### src/rtl/dma_xfer_ctrl.sv
// Single-channel DMA transfer controller: register file, address/word counters and IDLE/WAIT/ACK/DONE handshake FSM.
// Optional feature: define DMA_AUTO_RELOAD_EN to enable block auto-reload when ctrl[1]=1.
module dma_xfer_ctrl #(
    parameter int ADDR_W = 8,
    parameter int CNT_W  = 8
) (
    input  logic              clk,
    input  logic              res,
    input  logic              cfg_wr,
    input  logic [1:0]        cfg_sel,
    input  logic [ADDR_W-1:0] cfg_data,
    input  logic              start,
    input  logic              abort,
    input  logic              dreq,
    output logic              dack,
    output logic [ADDR_W-1:0] addr_out,
    output logic [CNT_W-1:0]  words_left,
    output logic              busy,
    output logic              tc,
    output logic              done
);

    typedef enum logic [1:0] {
        S_IDLE = 2'd0,
        S_WAIT = 2'd1,
        S_ACK  = 2'd2,
        S_DONE = 2'd3
    } state_t;

`ifdef DMA_AUTO_RELOAD_EN
    localparam bit AUTO_RELOAD = 1'b1;
`else
    localparam bit AUTO_RELOAD = 1'b0;
`endif

    localparam logic [ADDR_W-1:0] ADDR_ONE = ADDR_W'(1);
    localparam logic [CNT_W-1:0]  CNT_ONE  = CNT_W'(1);

    state_t            state;
    logic [ADDR_W-1:0] addr_base;
    logic [CNT_W-1:0]  count_init;
    logic [1:0]        ctrl;
    logic              reload_en;
    logic              cfg_open;

    // ctrl[1] is kept in every build; it only has an effect when reload is compiled in.
    assign reload_en = AUTO_RELOAD & ctrl[1];
    assign cfg_open  = (state == S_IDLE) || (state == S_DONE);

    // NOTE: all state below uses non-blocking assignments so every register
    // samples the pre-edge values of its neighbours, as real flops do.
    always_ff @(posedge clk) begin
        if (res) begin
            state      <= S_IDLE;
            addr_base  <= '0;
            count_init <= '0;
            ctrl       <= '0;
            addr_out   <= '0;
            words_left <= '0;
            dack       <= 1'b0;
            busy       <= 1'b0;
            tc         <= 1'b0;
            done       <= 1'b0;
        end else begin
            if (cfg_wr && cfg_open) begin
                case (cfg_sel)
                    2'd0:    addr_base  <= cfg_data;
                    2'd1:    count_init <= cfg_data[CNT_W-1:0];
                    2'd2:    ctrl       <= cfg_data[1:0];
                    default: ;
                endcase
            end

            if (abort) begin
                // Counters deliberately hold their values so software can see how far the block got.
                state <= S_IDLE;
                dack  <= 1'b0;
                tc    <= 1'b0;
                busy  <= 1'b0;
                done  <= 1'b0;
            end else begin
                case (state)
                    S_IDLE, S_DONE: begin
                        if (start) begin
                            addr_out   <= addr_base;
                            words_left <= count_init;
                            dack       <= 1'b0;
                            tc         <= 1'b0;
                            if (count_init == '0) begin
                                state <= S_DONE;
                                busy  <= 1'b0;
                                done  <= 1'b1;
                            end else begin
                                state <= S_WAIT;
                                busy  <= 1'b1;
                                done  <= 1'b0;
                            end
                        end
                    end
                    S_WAIT: begin
                        if (dreq) begin
                            state <= S_ACK;
                            dack  <= 1'b1;
                            tc    <= (words_left == CNT_ONE);
                        end
                    end
                    S_ACK: begin
                        dack <= 1'b0;
                        tc   <= 1'b0;
                        if (words_left == CNT_ONE && reload_en) begin
                            addr_out   <= addr_base;
                            words_left <= count_init;
                            state      <= S_WAIT;
                        end else begin
                            addr_out   <= ctrl[0] ? addr_out + ADDR_ONE : addr_out - ADDR_ONE;
                            words_left <= words_left - CNT_ONE;
                            if (words_left == CNT_ONE) begin
                                state <= S_DONE;
                                busy  <= 1'b0;
                                done  <= 1'b1;
                            end else begin
                                state <= S_WAIT;
                            end
                        end
                    end
                    default: state <= S_IDLE;
                endcase
            end
        end
    end

endmodule

### config.mk
export PLATFORM = asap7
export DESIGN_NAME = dma_xfer_ctrl
export DESIGN_NICKNAME = d
export VERILOG_FILES = /design/src/rtl/dma_xfer_ctrl.sv
export SDC_FILE = /design/constraint.sdc
export NUM_CORES = 1
export LEC_CHECK = 0
export BUFFER_PORTS_ARGS = -buffer_cell BUFx2_ASAP7_75t_R
export CAP_MARGIN = 15
export CORE_UTILIZATION = 52
export CORNER = WC
export CTS_CLUSTER_SIZE = 40
export DETAILED_ROUTE_END_ITERATION = 7
export GPL_TIMING_DRIVEN = 0
export PLACE_DENSITY = 0.82
export RECOVER_POWER = 100
export SLEW_MARGIN = 20
export SYNTH_ARGS = -nofsm -noshare
export SYNTH_HDL_FRONTEND = slang
export SYNTH_SLANG_ARGS = --single-unit
### constraint.sdc
# times in ps, capacitances in fF
create_clock -name clk -period 420 [get_ports clk]
set_input_delay 42 -clock clk [delete_from_list [all_inputs] [get_ports clk]]
set_output_delay 42 -clock clk [all_outputs]
set_load 1 [all_outputs]
==> flow_metrics.env, run 1 <==
export IMPL_synthCells=284
export IMPL_r2r_slack_ps=13
export IMPL_multi_input_area_um2=18.4
export IMPL_syn_area_um2=34.5
export IMPL_final_setup_tns_ps=0
export IMPL_grt_pass1_vias=2440
export IMPL_max_slew_margin_pct=63.0
export IMPL_die_w_um=10.1
export IMPL_post_route_util_pct=64.5
export IMPL_die_h_um=10.1
export IMPL_hold_path_class="in2reg"
export IMPL_p_leak_nw=573
export IMPL_wl_um=657
export IMPL_reg2regPathDepth=7
export IMPL_grt_max_degree=13
export IMPL_hp_start="res"
export IMPL_post_dp_cell_area_um2=38.8
export IMPL_drv_cap=0
export IMPL_final_min_clock_period_ps=407
export IMPL_yosysWarnings=1
export IMPL_drtIter0Drc=25
export IMPL_startpoint_type="flop"
export IMPL_avgViaCountPerCell=6.57
export IMPL_drc=0
export IMPL_yosysTopAreaCell="DFFHQNx1"
export IMPL_detail_route_wl_per_cell_um=1.64
export IMPL_hold_violations=0
export IMPL_clkTransAtPathRegs_ps=54
export IMPL_reg2reg_from="state[1]$_SDFFE_PP0P_"
export IMPL_start_util_pct=54.4
export IMPL_root_buffer="BUFx2"
export IMPL_drt_first_pass_iters=4
export IMPL_yosysTopAreaCellShare_pct=33.0
export IMPL_rsz0062_at_grt="false"
export IMPL_ys_seq_area_share_pct=33.0
export IMPL_clk_path_buf_depth=2
export IMPL_slew_viol_final=0
export IMPL_htreeDepth=2
export IMPL_placedCellCount=377
export IMPL_min_to="state[0]$_SDFFE_PP0P_"
export IMPL_placement_io_buffers=35
export IMPL_fmax_ghz=2.46
export IMPL_fin_area_um2=40.9
export IMPL_synth_seq_cells=39
export IMPL_cp_required_ps=500
export IMPL_ys_async_sr_fraction_pct=0
export IMPL_hold_slack_ps=20.8
export IMPL_critPathKind="reg2reg"
export IMPL_io_pins=36
export IMPL_diodes=0
export IMPL_nets=358
export IMPL_ys_flop_type="DFFHQNx1"
export IMPL_tightest_slew_ps=118
export IMPL_fin_crit_sh_pct=96.9
export IMPL_reg2reg_to="words_left[6]$_SDFFE_PP0P_"
export IMPL_synth_area_leaders="DFFHQNx1 (33%), OA211x2 (8.1%), NAND2x1 (7.9%), BUFx3 (4.6%), NOR2x1 (4.6%)"
export IMPL_clock_sinks=39
export IMPL_grt_pass1_wl_um=1080
export IMPL_outcome="complete, no violations"
export IMPL_postRouteAntennaNets=0
export IMPL_dr_total_vias=2628
export IMPL_finalWorstSetupSlack_ps=13.0
export IMPL_drive_above_1_share_pct=45.6
export IMPL_cts_tree="built"
export IMPL_critical_path_startpoint="state[1]$_SDFFE_PP0P_"
export IMPL_core_area_um2=63.4
export IMPL_hold_depth=3
export IMPL_ys_top_cells_by_count="DFFHQNx1 (39), INVx1 (33), NAND2x1 (31)"
export IMPL_num_fill_cells=353
export IMPL_grt_use_total_pct=8.25
export IMPL_pre_cts_ws_ps=-20.6
export IMPL_place_gp_congestion=0.560
export IMPL_dpl_hpwl_um=493
export IMPL_synth_most_common_cell="DFFHQNx1"
export IMPL_p_per_area_nw_per_um2=5010
export IMPL_syn_avg_cell_area_um2=0.122
export IMPL_synth_distinct_cells=32
export IMPL_syn_nets=301
export IMPL_setup_viol=0
export IMPL_cp_end_kind="flop"
export IMPL_regArea_um2=11.4
export IMPL_p_total_mw=0.205
export IMPL_cp_max_fo=6
export IMPL_rows=29
export IMPL_worstSkewPairLatency_ps=80
export IMPL_overflow=0
export IMPL_ir_drop_uv=1900
export IMPL_fin_worst_skew_ps=9.16
export IMPL_cp_arrival_ps=487
export IMPL_layout_cells_non_filler=400
export IMPL_area_growth_pct=18.5
export IMPL_numCtsBuffers=5
export IMPL_die_area_um2=103
==> state kept, by name, indices dropped and copies added, names as in the netlist <==
signal	flops
ctrl	1
tc	1
state	2
count_init	8
words_left	8
busy	1
dack	1
addr_out	8
addr_base	8
done	1
==> power breakdown <==
part	leakage [nW]	internal, mW	switching (mW)
sequential	103	0.0929	0.00438
combinational	458	0.0308	0.0266
clock	11.9	0.0215	0.0282
total	573	0.145	0.0592
==> worst max-delay path by stage <==
stage	to	slack, ps
after detailed placement	addr_out[2]$_SDFFE_PP0P_	-21
after floorplan	addr_out[2]$_SDFFE_PP0P_	0.8
after CTS	count_init[6]$_SDFFE_PP0P_	3
final	words_left[6]$_SDFFE_PP0P_	13
after global routing	addr_base[0]$_SDFFE_PP0P_	2
after global placement	addr_out[2]$_SDFFE_PP0P_	-16
==> area by class of cell <==
cell class	count	area share, %
plain buffers	34	7.92
clock buffers	7	1.68
clock inverters	1	0.178
inverters	34	3.71
multi-input cells	175	45.0
flip-flops and latches	39	27.9
well taps	58	4.14
repair buffers	52	9.52
==> kinds of logic after synthesis <==
logic type / share of synthesized area [%]
AOI/OAI and AO/OA: 23.7
xor gates and xnor gates: 2.37
adders and majority gates: 1.35
buffers and inverters: 13.8
DFF: 33.0
and+or+nand+nor: 25.8
==> worst max-delay path: stages, from the launching register on <==
cell	delay [ps]
DFFHQNx1	90
BUFx6f	36
BUFx2	42
MAJx2	49
OR3x1	59
OR3x1	48
OA211x2	56
BUFx6f	27
==> timing repair <==
action                     in CTS  in global routing
gates resized for setup         2                  3
pin swaps                       3                  5
setup endpoints to repair       8                 10
hold buffers                    0                  0
setup buffers                  10                  7
==> cells in the final DEF, fill, tap and decap left out, types with 4 or more instances in the layout <==
master and instances:
INVx1 32, AND4x1 7, NOR2x1 18, AND2x2 10, BUFx2 64, OR3x1 10, AND3x1 9, BUFx6f 8
AO21x1 14, XNOR2x2 4, OA211x2 24, OR4x1 4, DFFHQNx1 37, AOI21x1 5, BUFx3 19, NAND2x1 31
OA21x2 14
==> per-layer routing <==
metal	GRT usage [%]	wire, um	vias up
M2	18.7	261	1412
M7	0	0	-
M3	16.2	311	131
M1	-	-	1064
M5	2.32	18	0
M6	0	0	0
M4	2.92	66	21
(Power assumes the default switching activity.)
==> run 2, diff against run 1 <==
GPL_TIMING_DRIVEN = not set   (was 0)
==> run 2 against run 1 <==
Global-route usage decreased by 0.48 points. Die area unchanged. Clock skew decreased by 1.0 ps. Sequential cell count unchanged. Power increased by 0.98%. Non-clock buffer count decreased by 22.
==> flow_metrics.env, run 2 (synthesis results as in run 1) <==
export IMPL_outcome="complete, no violations"
export IMPL_max_slew_margin_pct=40.7
export IMPL_p_per_area_nw_per_um2=5390
export IMPL_rows=29
export IMPL_drc=0
export IMPL_p_sw_mw=0.0582
export IMPL_pwr_share_seq_pct=46.9
export IMPL_slew_viol_final=0
export IMPL_numCtsBuffers=5
export IMPL_cts_tree="built"
export IMPL_diodes=0
export IMPL_hold_violations=0
export IMPL_die_w_um=10.1
export IMPL_fin_worst_skew_ps=8.13
export IMPL_dpl_hpwl_um=480
export IMPL_cp_required_ps=499
export IMPL_io_pins=36
export IMPL_worstSkewPairLatency_ps=80
export IMPL_core_area_um2=63.4
export IMPL_cp_max_fo=5
export IMPL_hp_start="cfg_data[0]"
export IMPL_grt_max_degree=17
export IMPL_pwr_share_comb_pct=25.2
export IMPL_wl_um=631
export IMPL_drive_above_1_share_pct=40.4
export IMPL_detail_route_wl_per_cell_um=1.67
export IMPL_hold_slack_ps=7.93
export IMPL_die_area_um2=103
export IMPL_fmax_ghz=2.47
export IMPL_placement_io_buffers=35
export IMPL_grt_use_total_pct=7.76
export IMPL_avgViaCountPerCell=6.85
export IMPL_rsz0062_at_grt="false"
export IMPL_overflow=0
export IMPL_swShare_pct=28.1
export IMPL_num_fill_cells=329
export IMPL_min_to="ctrl[0]$_SDFFE_PP0P_"
export IMPL_root_buffer="BUFx2"
export IMPL_cp_arrival_ps=484
export IMPL_regArea_um2=11.4
export IMPL_nets=336
export IMPL_die_h_um=10.1
export IMPL_cts_resized=0
export IMPL_post_dp_cell_area_um2=37.1
export IMPL_htreeDepth=2
export IMPL_drv_cap=0
export IMPL_critical_path_startpoint="words_left[4]$_SDFFE_PP0P_"
export IMPL_clkTransAtPathRegs_ps=58
export IMPL_postRouteAntennaNets=0
export IMPL_final_common_cell="BUFx2"
export IMPL_r2r_slack_ps=16
export IMPL_final_setup_tns_ps=0
export IMPL_drtIter0Drc=23
export IMPL_multi_input_area_um2=18.2
export IMPL_reg2reg_to="words_left[6]$_SDFFE_PP0P_"
export IMPL_hold_path_class="in2reg"
export IMPL_tightest_slew_ps=190
export IMPL_p_leak_nw=497
export IMPL_dr_total_vias=2581
export IMPL_setup_viol=0
export IMPL_startpoint_type="flop"
export IMPL_p_int_mw=0.148
export IMPL_grt_pass1_vias=2287
export IMPL_fin_crit_sh_pct=96.3
export IMPL_fin_area_um2=38.4
export IMPL_clk_path_buf_depth=2
export IMPL_hold_depth=2
export IMPL_grt_pass1_wl_um=1020
export IMPL_power_share_clock_pct=27.9
export IMPL_reg2reg_from="words_left[4]$_SDFFE_PP0P_"
export IMPL_clock_sinks=39
export IMPL_place_gp_congestion=0.551
export IMPL_cp_end_kind="flop"
export IMPL_reg2regPathDepth=5
export IMPL_start_util_pct=54.4
export IMPL_final_min_clock_period_ps=404
export IMPL_area_growth_pct=11.3
export IMPL_critPathKind="reg2reg"
export IMPL_most_common_layout_cells="BUFx2 (66), DFFHQNx1 (39), INVx1 (33), NAND2x1 (31), OA211x2 (24)"
export IMPL_ir_drop_uv=1510
export IMPL_drt_first_pass_iters=4
[run 2: how the worst max path moves through the flow]
stage                                      end  slack [ps]  cells past startpoint
finish              words_left[6]$_SDFFE_PP0P_          16                      5
floorplan             addr_out[2]$_SDFFE_PP0P_         0.8                      7
CTS                   addr_out[4]$_SDFFE_PP0P_          18                      7
detailed placement    addr_out[4]$_SDFFE_PP0P_          28                      7
global placement      addr_out[4]$_SDFFE_PP0P_          31                      7
global route          addr_out[4]$_SDFFE_PP0P_           3                      7
[run 2: worst max-delay path: stages (launching register included)]
cell and delay, ps:
DFFHQNx1 103, AND5x1 91, AOI211x1 43, OR3x1 64
OR3x1 48, OA211x2 54
[run 2: repair_timing]
action | CTS | global route
hold buffers | 0 | 7
setup endpoints to repair | 0 | 1
endpoints found under the hold margin | 0 | 10
setup buffers | 0 | 1
[run 2: routing by layer]
layer / GRT usage, % / vias up / part of all wire, % / wire (um)
M7: 0 / - / 0 / 0
M6: 0 / 0 / 0 / 0
M5: 2.11 / 0 / 2.7 / 17
M4: 2.60 / 25 / 11 / 70
M3: 14.5 / 159 / 48 / 300
M2: 18.7 / 1377 / 39 / 243
M1: - / 1020 / - / -
[run 2: power groups by stage]
stage          registers [mW]  clock network, mW  logic (mW)
5_1_grt                0.0975             0.0604      0.0548
3_3_place_gp            0.101                  0      0.0508
6_report               0.0972             0.0577      0.0522
4_1_cts                0.0973             0.0577      0.0513
2_1_floorplan           0.101                  0      0.0451
3_5_place_dp            0.101                  0      0.0511
[run 2: area by class of cell]
| type | instances | area share [%] |
|---|---|---|
| well taps | 58 | 4.40 |
| repair buffers | 64 | 12.4 |
| multi-input cells | 175 | 47.4 |
| flip-flops and latches | 39 | 29.6 |
| inverters | 34 | 3.91 |
| clock buffers | 6 | 2.09 |
| clock inverters | 1 | 0.190 |
[run 2: metrics by stage]
stage | setup WS, ps | utilization, % | cells | total power, mW
2_1_floorplan | 0.763 | - | 284 | 0.146
5_1_grt | 2.75 | 60.6 | 377 | 0.213
3_5_place_dp | 28.3 | 58.6 | 362 | 0.152
3_3_place_gp | 30.6 | 58.6 | 362 | 0.152
4_1_cts | 18.5 | 60.0 | 369 | 0.206
6_report | 15.7 | 60.6 | 377 | 0.207
==> run 3, diff against run 2 <==
ABC_AREA = 1   (was not set)
CORE_UTILIZATION = 53   (was 52)
GPL_ROUTABILITY_DRIVEN = 0   (was not set)
PLACE_DENSITY = 0.83   (was 0.82)
==> run 3 against run 2 <==
Wire length grew 1.9%. Area after synthesis rose by 7.2%. Sequential cell count stayed put. Clock skew up 0.86 ps. First-iteration DRC count rose by 83%. Via count up 0.81%. Fmax down 0.48%.
==> flow_metrics.env, run 3 <==
export IMPL_yosysTopAreaCell="DFFHQNx1"
export IMPL_ys_seq_area_share_pct=30.7
export IMPL_layout_cells_non_filler=409
export IMPL_hold_violations=0
export IMPL_synth_distinct_cells=26
export IMPL_cp_arrival_ps=462
export IMPL_grt_pass1_vias=2354
export IMPL_crit_chain="INVx2 > NOR2x1 > NOR2x2 > NAND2x1 > AND3x1 > BUFx3 > AND2x2 > OAI21x1 > AOI21x1"
export IMPL_placement_io_buffers=35
export IMPL_post_route_util_pct=61.6
export IMPL_max_stage_delay_ps=109
export IMPL_cp_required_ps=475
export IMPL_detail_route_wl_per_cell_um=1.57
export IMPL_synth_most_common_cell="NAND2x1"
export IMPL_p_per_area_nw_per_um2=5380
export IMPL_yosysWarnings=1
export IMPL_area_growth_pct=12.1
export IMPL_start_util_pct=54.9
export IMPL_clkTransAtPathRegs_ps=53
export IMPL_grt_max_degree=22
export IMPL_drive_above_1_share_pct=40.7
export IMPL_hold_path_class="in2reg"
export IMPL_avgViaCountPerCell=6.36
export IMPL_ys_top_cells_by_count="NAND2x1 (50), DFFHQNx1 (39), INVx1 (34)"
export IMPL_worstSkewPairLatency_ps=80
export IMPL_overflow=0
export IMPL_final_min_clock_period_ps=406
export IMPL_drc=0
export IMPL_crit_buf_inv=2
export IMPL_root_buffer="BUFx2"
export IMPL_yosysTopAreaCellShare_pct=30.7
export IMPL_wl_um=643
export IMPL_fmax_ghz=2.46
export IMPL_cp_end_kind="flop"
export IMPL_final_setup_tns_ps=0
export IMPL_syn_avg_cell_area_um2=0.120
export IMPL_outcome="complete, no violations"
export IMPL_postRouteAntennaNets=0
export IMPL_ys_flop_type="DFFHQNx1"
export IMPL_syn_nets=325
export IMPL_ys_async_sr_fraction_pct=0
export IMPL_cp_max_fo=10
export IMPL_io_pins=36
export IMPL_grt_pass1_wl_um=1070
export IMPL_tightest_slew_ps=192
export IMPL_rsz0062_at_grt="true"
export IMPL_hold_slack_ps=3.03
export IMPL_die_w_um=10.4
export IMPL_clock_sinks=39
export IMPL_drt_first_pass_iters=4
export IMPL_htreeDepth=2
export IMPL_fin_worst_skew_ps=8.99
export IMPL_clk_path_buf_depth=2
export IMPL_synth_seq_cells=39
export IMPL_numCtsBuffers=5
export IMPL_critPathKind="reg2reg"
export IMPL_placedCellCount=389
export IMPL_most_common_layout_cells="BUFx2 (63), NAND2x1 (50), DFFHQNx1 (39), INVx1 (34), OA21x2 (20)"
export IMPL_rows=30
export IMPL_syn_area_um2=37.0
export IMPL_cp_top_family="simple AND/OR/NAND/NOR gates"
export IMPL_grt_use_total_pct=7.51
export IMPL_diodes=0
export IMPL_setup_viol=0
export IMPL_die_h_um=10.4
export IMPL_drv_cap=0
export IMPL_dr_total_vias=2602
export IMPL_cts_tree="built"
export IMPL_die_area_um2=107
export IMPL_p_total_mw=0.223
export IMPL_slew_viol_final=0
export IMPL_synthCells=308
export IMPL_nets=365
export IMPL_final_common_cell="BUFx2"
export IMPL_ir_drop_uv=1850
export IMPL_slowest_stage="DFFHQNx1"
export IMPL_fin_crit_sh_pct=96.7
export IMPL_startpoint_type="flop"
export IMPL_core_area_um2=67.4
export IMPL_synth_area_leaders="DFFHQNx1 (31%), NAND2x1 (12%), AOI21x1 (5.7%), OA21x2 (5.5%), OA211x2 (5.4%)"
export IMPL_p_leak_nw=524
export IMPL_dpl_hpwl_um=499
export IMPL_drtIter0Drc=42
export IMPL_max_slew_margin_pct=39.9
==> run 3: cell type report <==
cell class | count | area, um2
Fill cell | 360 | 25.9
Multi-Input combinational cell | 202 | 21.2
Sequential cell | 39 | 11.4
Timing Repair Buffer | 62 | 4.69
Tap cell | 60 | 1.75
Inverter | 38 | 1.74
Clock buffer | 7 | 0.685
Clock inverter | 1 | 0.0729
==> run 3: path summary, 6_finish.rpt <==
path	slack, ps	endpoint	cells past startpoint	from
max	14	addr_out[4]$_SDFFE_PP0P_	9	state[1]$_SDFFE_PP0P_
min reg2reg	101	done$_SDFFE_PP0P_	2	done$_SDFFE_PP0P_
min	3	state[1]$_SDFFE_PP0P_	3	start
max reg2reg	14	addr_out[4]$_SDFFE_PP0P_	9	state[1]$_SDFFE_PP0P_
==> run 3: timing repair <==
item	in CTS	in global routing
hold endpoints to repair	1	8
setup buffers	0	3
hold buffers	1	7
setup endpoints to repair	0	24
gates resized for setup	0	1
==> run 3: per-stage QoR <==
stage | area [um2] | setup WS, ps
global placement | 39.6 | 18.1
global route | 41.5 | -1.50
floorplan | 37.0 | 12.5
detailed placement | 39.6 | 4.93
finish | 41.5 | 13.7
CTS | 40.5 | 0.691
==> run 3: report_power, final <==
part	internal [mW]	total (mW)	switching (mW)
Combinational	0.0357	0.0743	0.0382
Sequential	0.0939	0.0993	0.00534
Clock	0.0215	0.0498	0.0283
==> run 3: cells by family (layout without fill, tap and decap cells) <==
kind of cell,Yosys count,in the layout,synth area share [%]
compound gates,87,87,25.4
buf+inv,68,108,12.4
simple gates,101,102,25.7
fa+ha+maj,1,1,0.552
flops,39,39,30.7
xor+xnor,12,12,5.20
==> run 3: metal layers <==
| metal | track usage [%] | wire length (um) | vias to the layer above |
|---|---|---|---|
| M1 | - | - | 1060 |
| M2 | 17.9 | 261 | 1375 |
| M3 | 14.5 | 320 | 138 |
| M4 | 2.31 | 44 | 29 |
| M5 | 1.86 | 16 | 0 |
| M6 | 0 | 0 | 0 |
| M7 | 0 | 0 | - |
==> run 3: tightest hold or removal path: stages <==
cell and delay [ps]:
BUFx2 23, OR3x1 27, AOI21x1 16
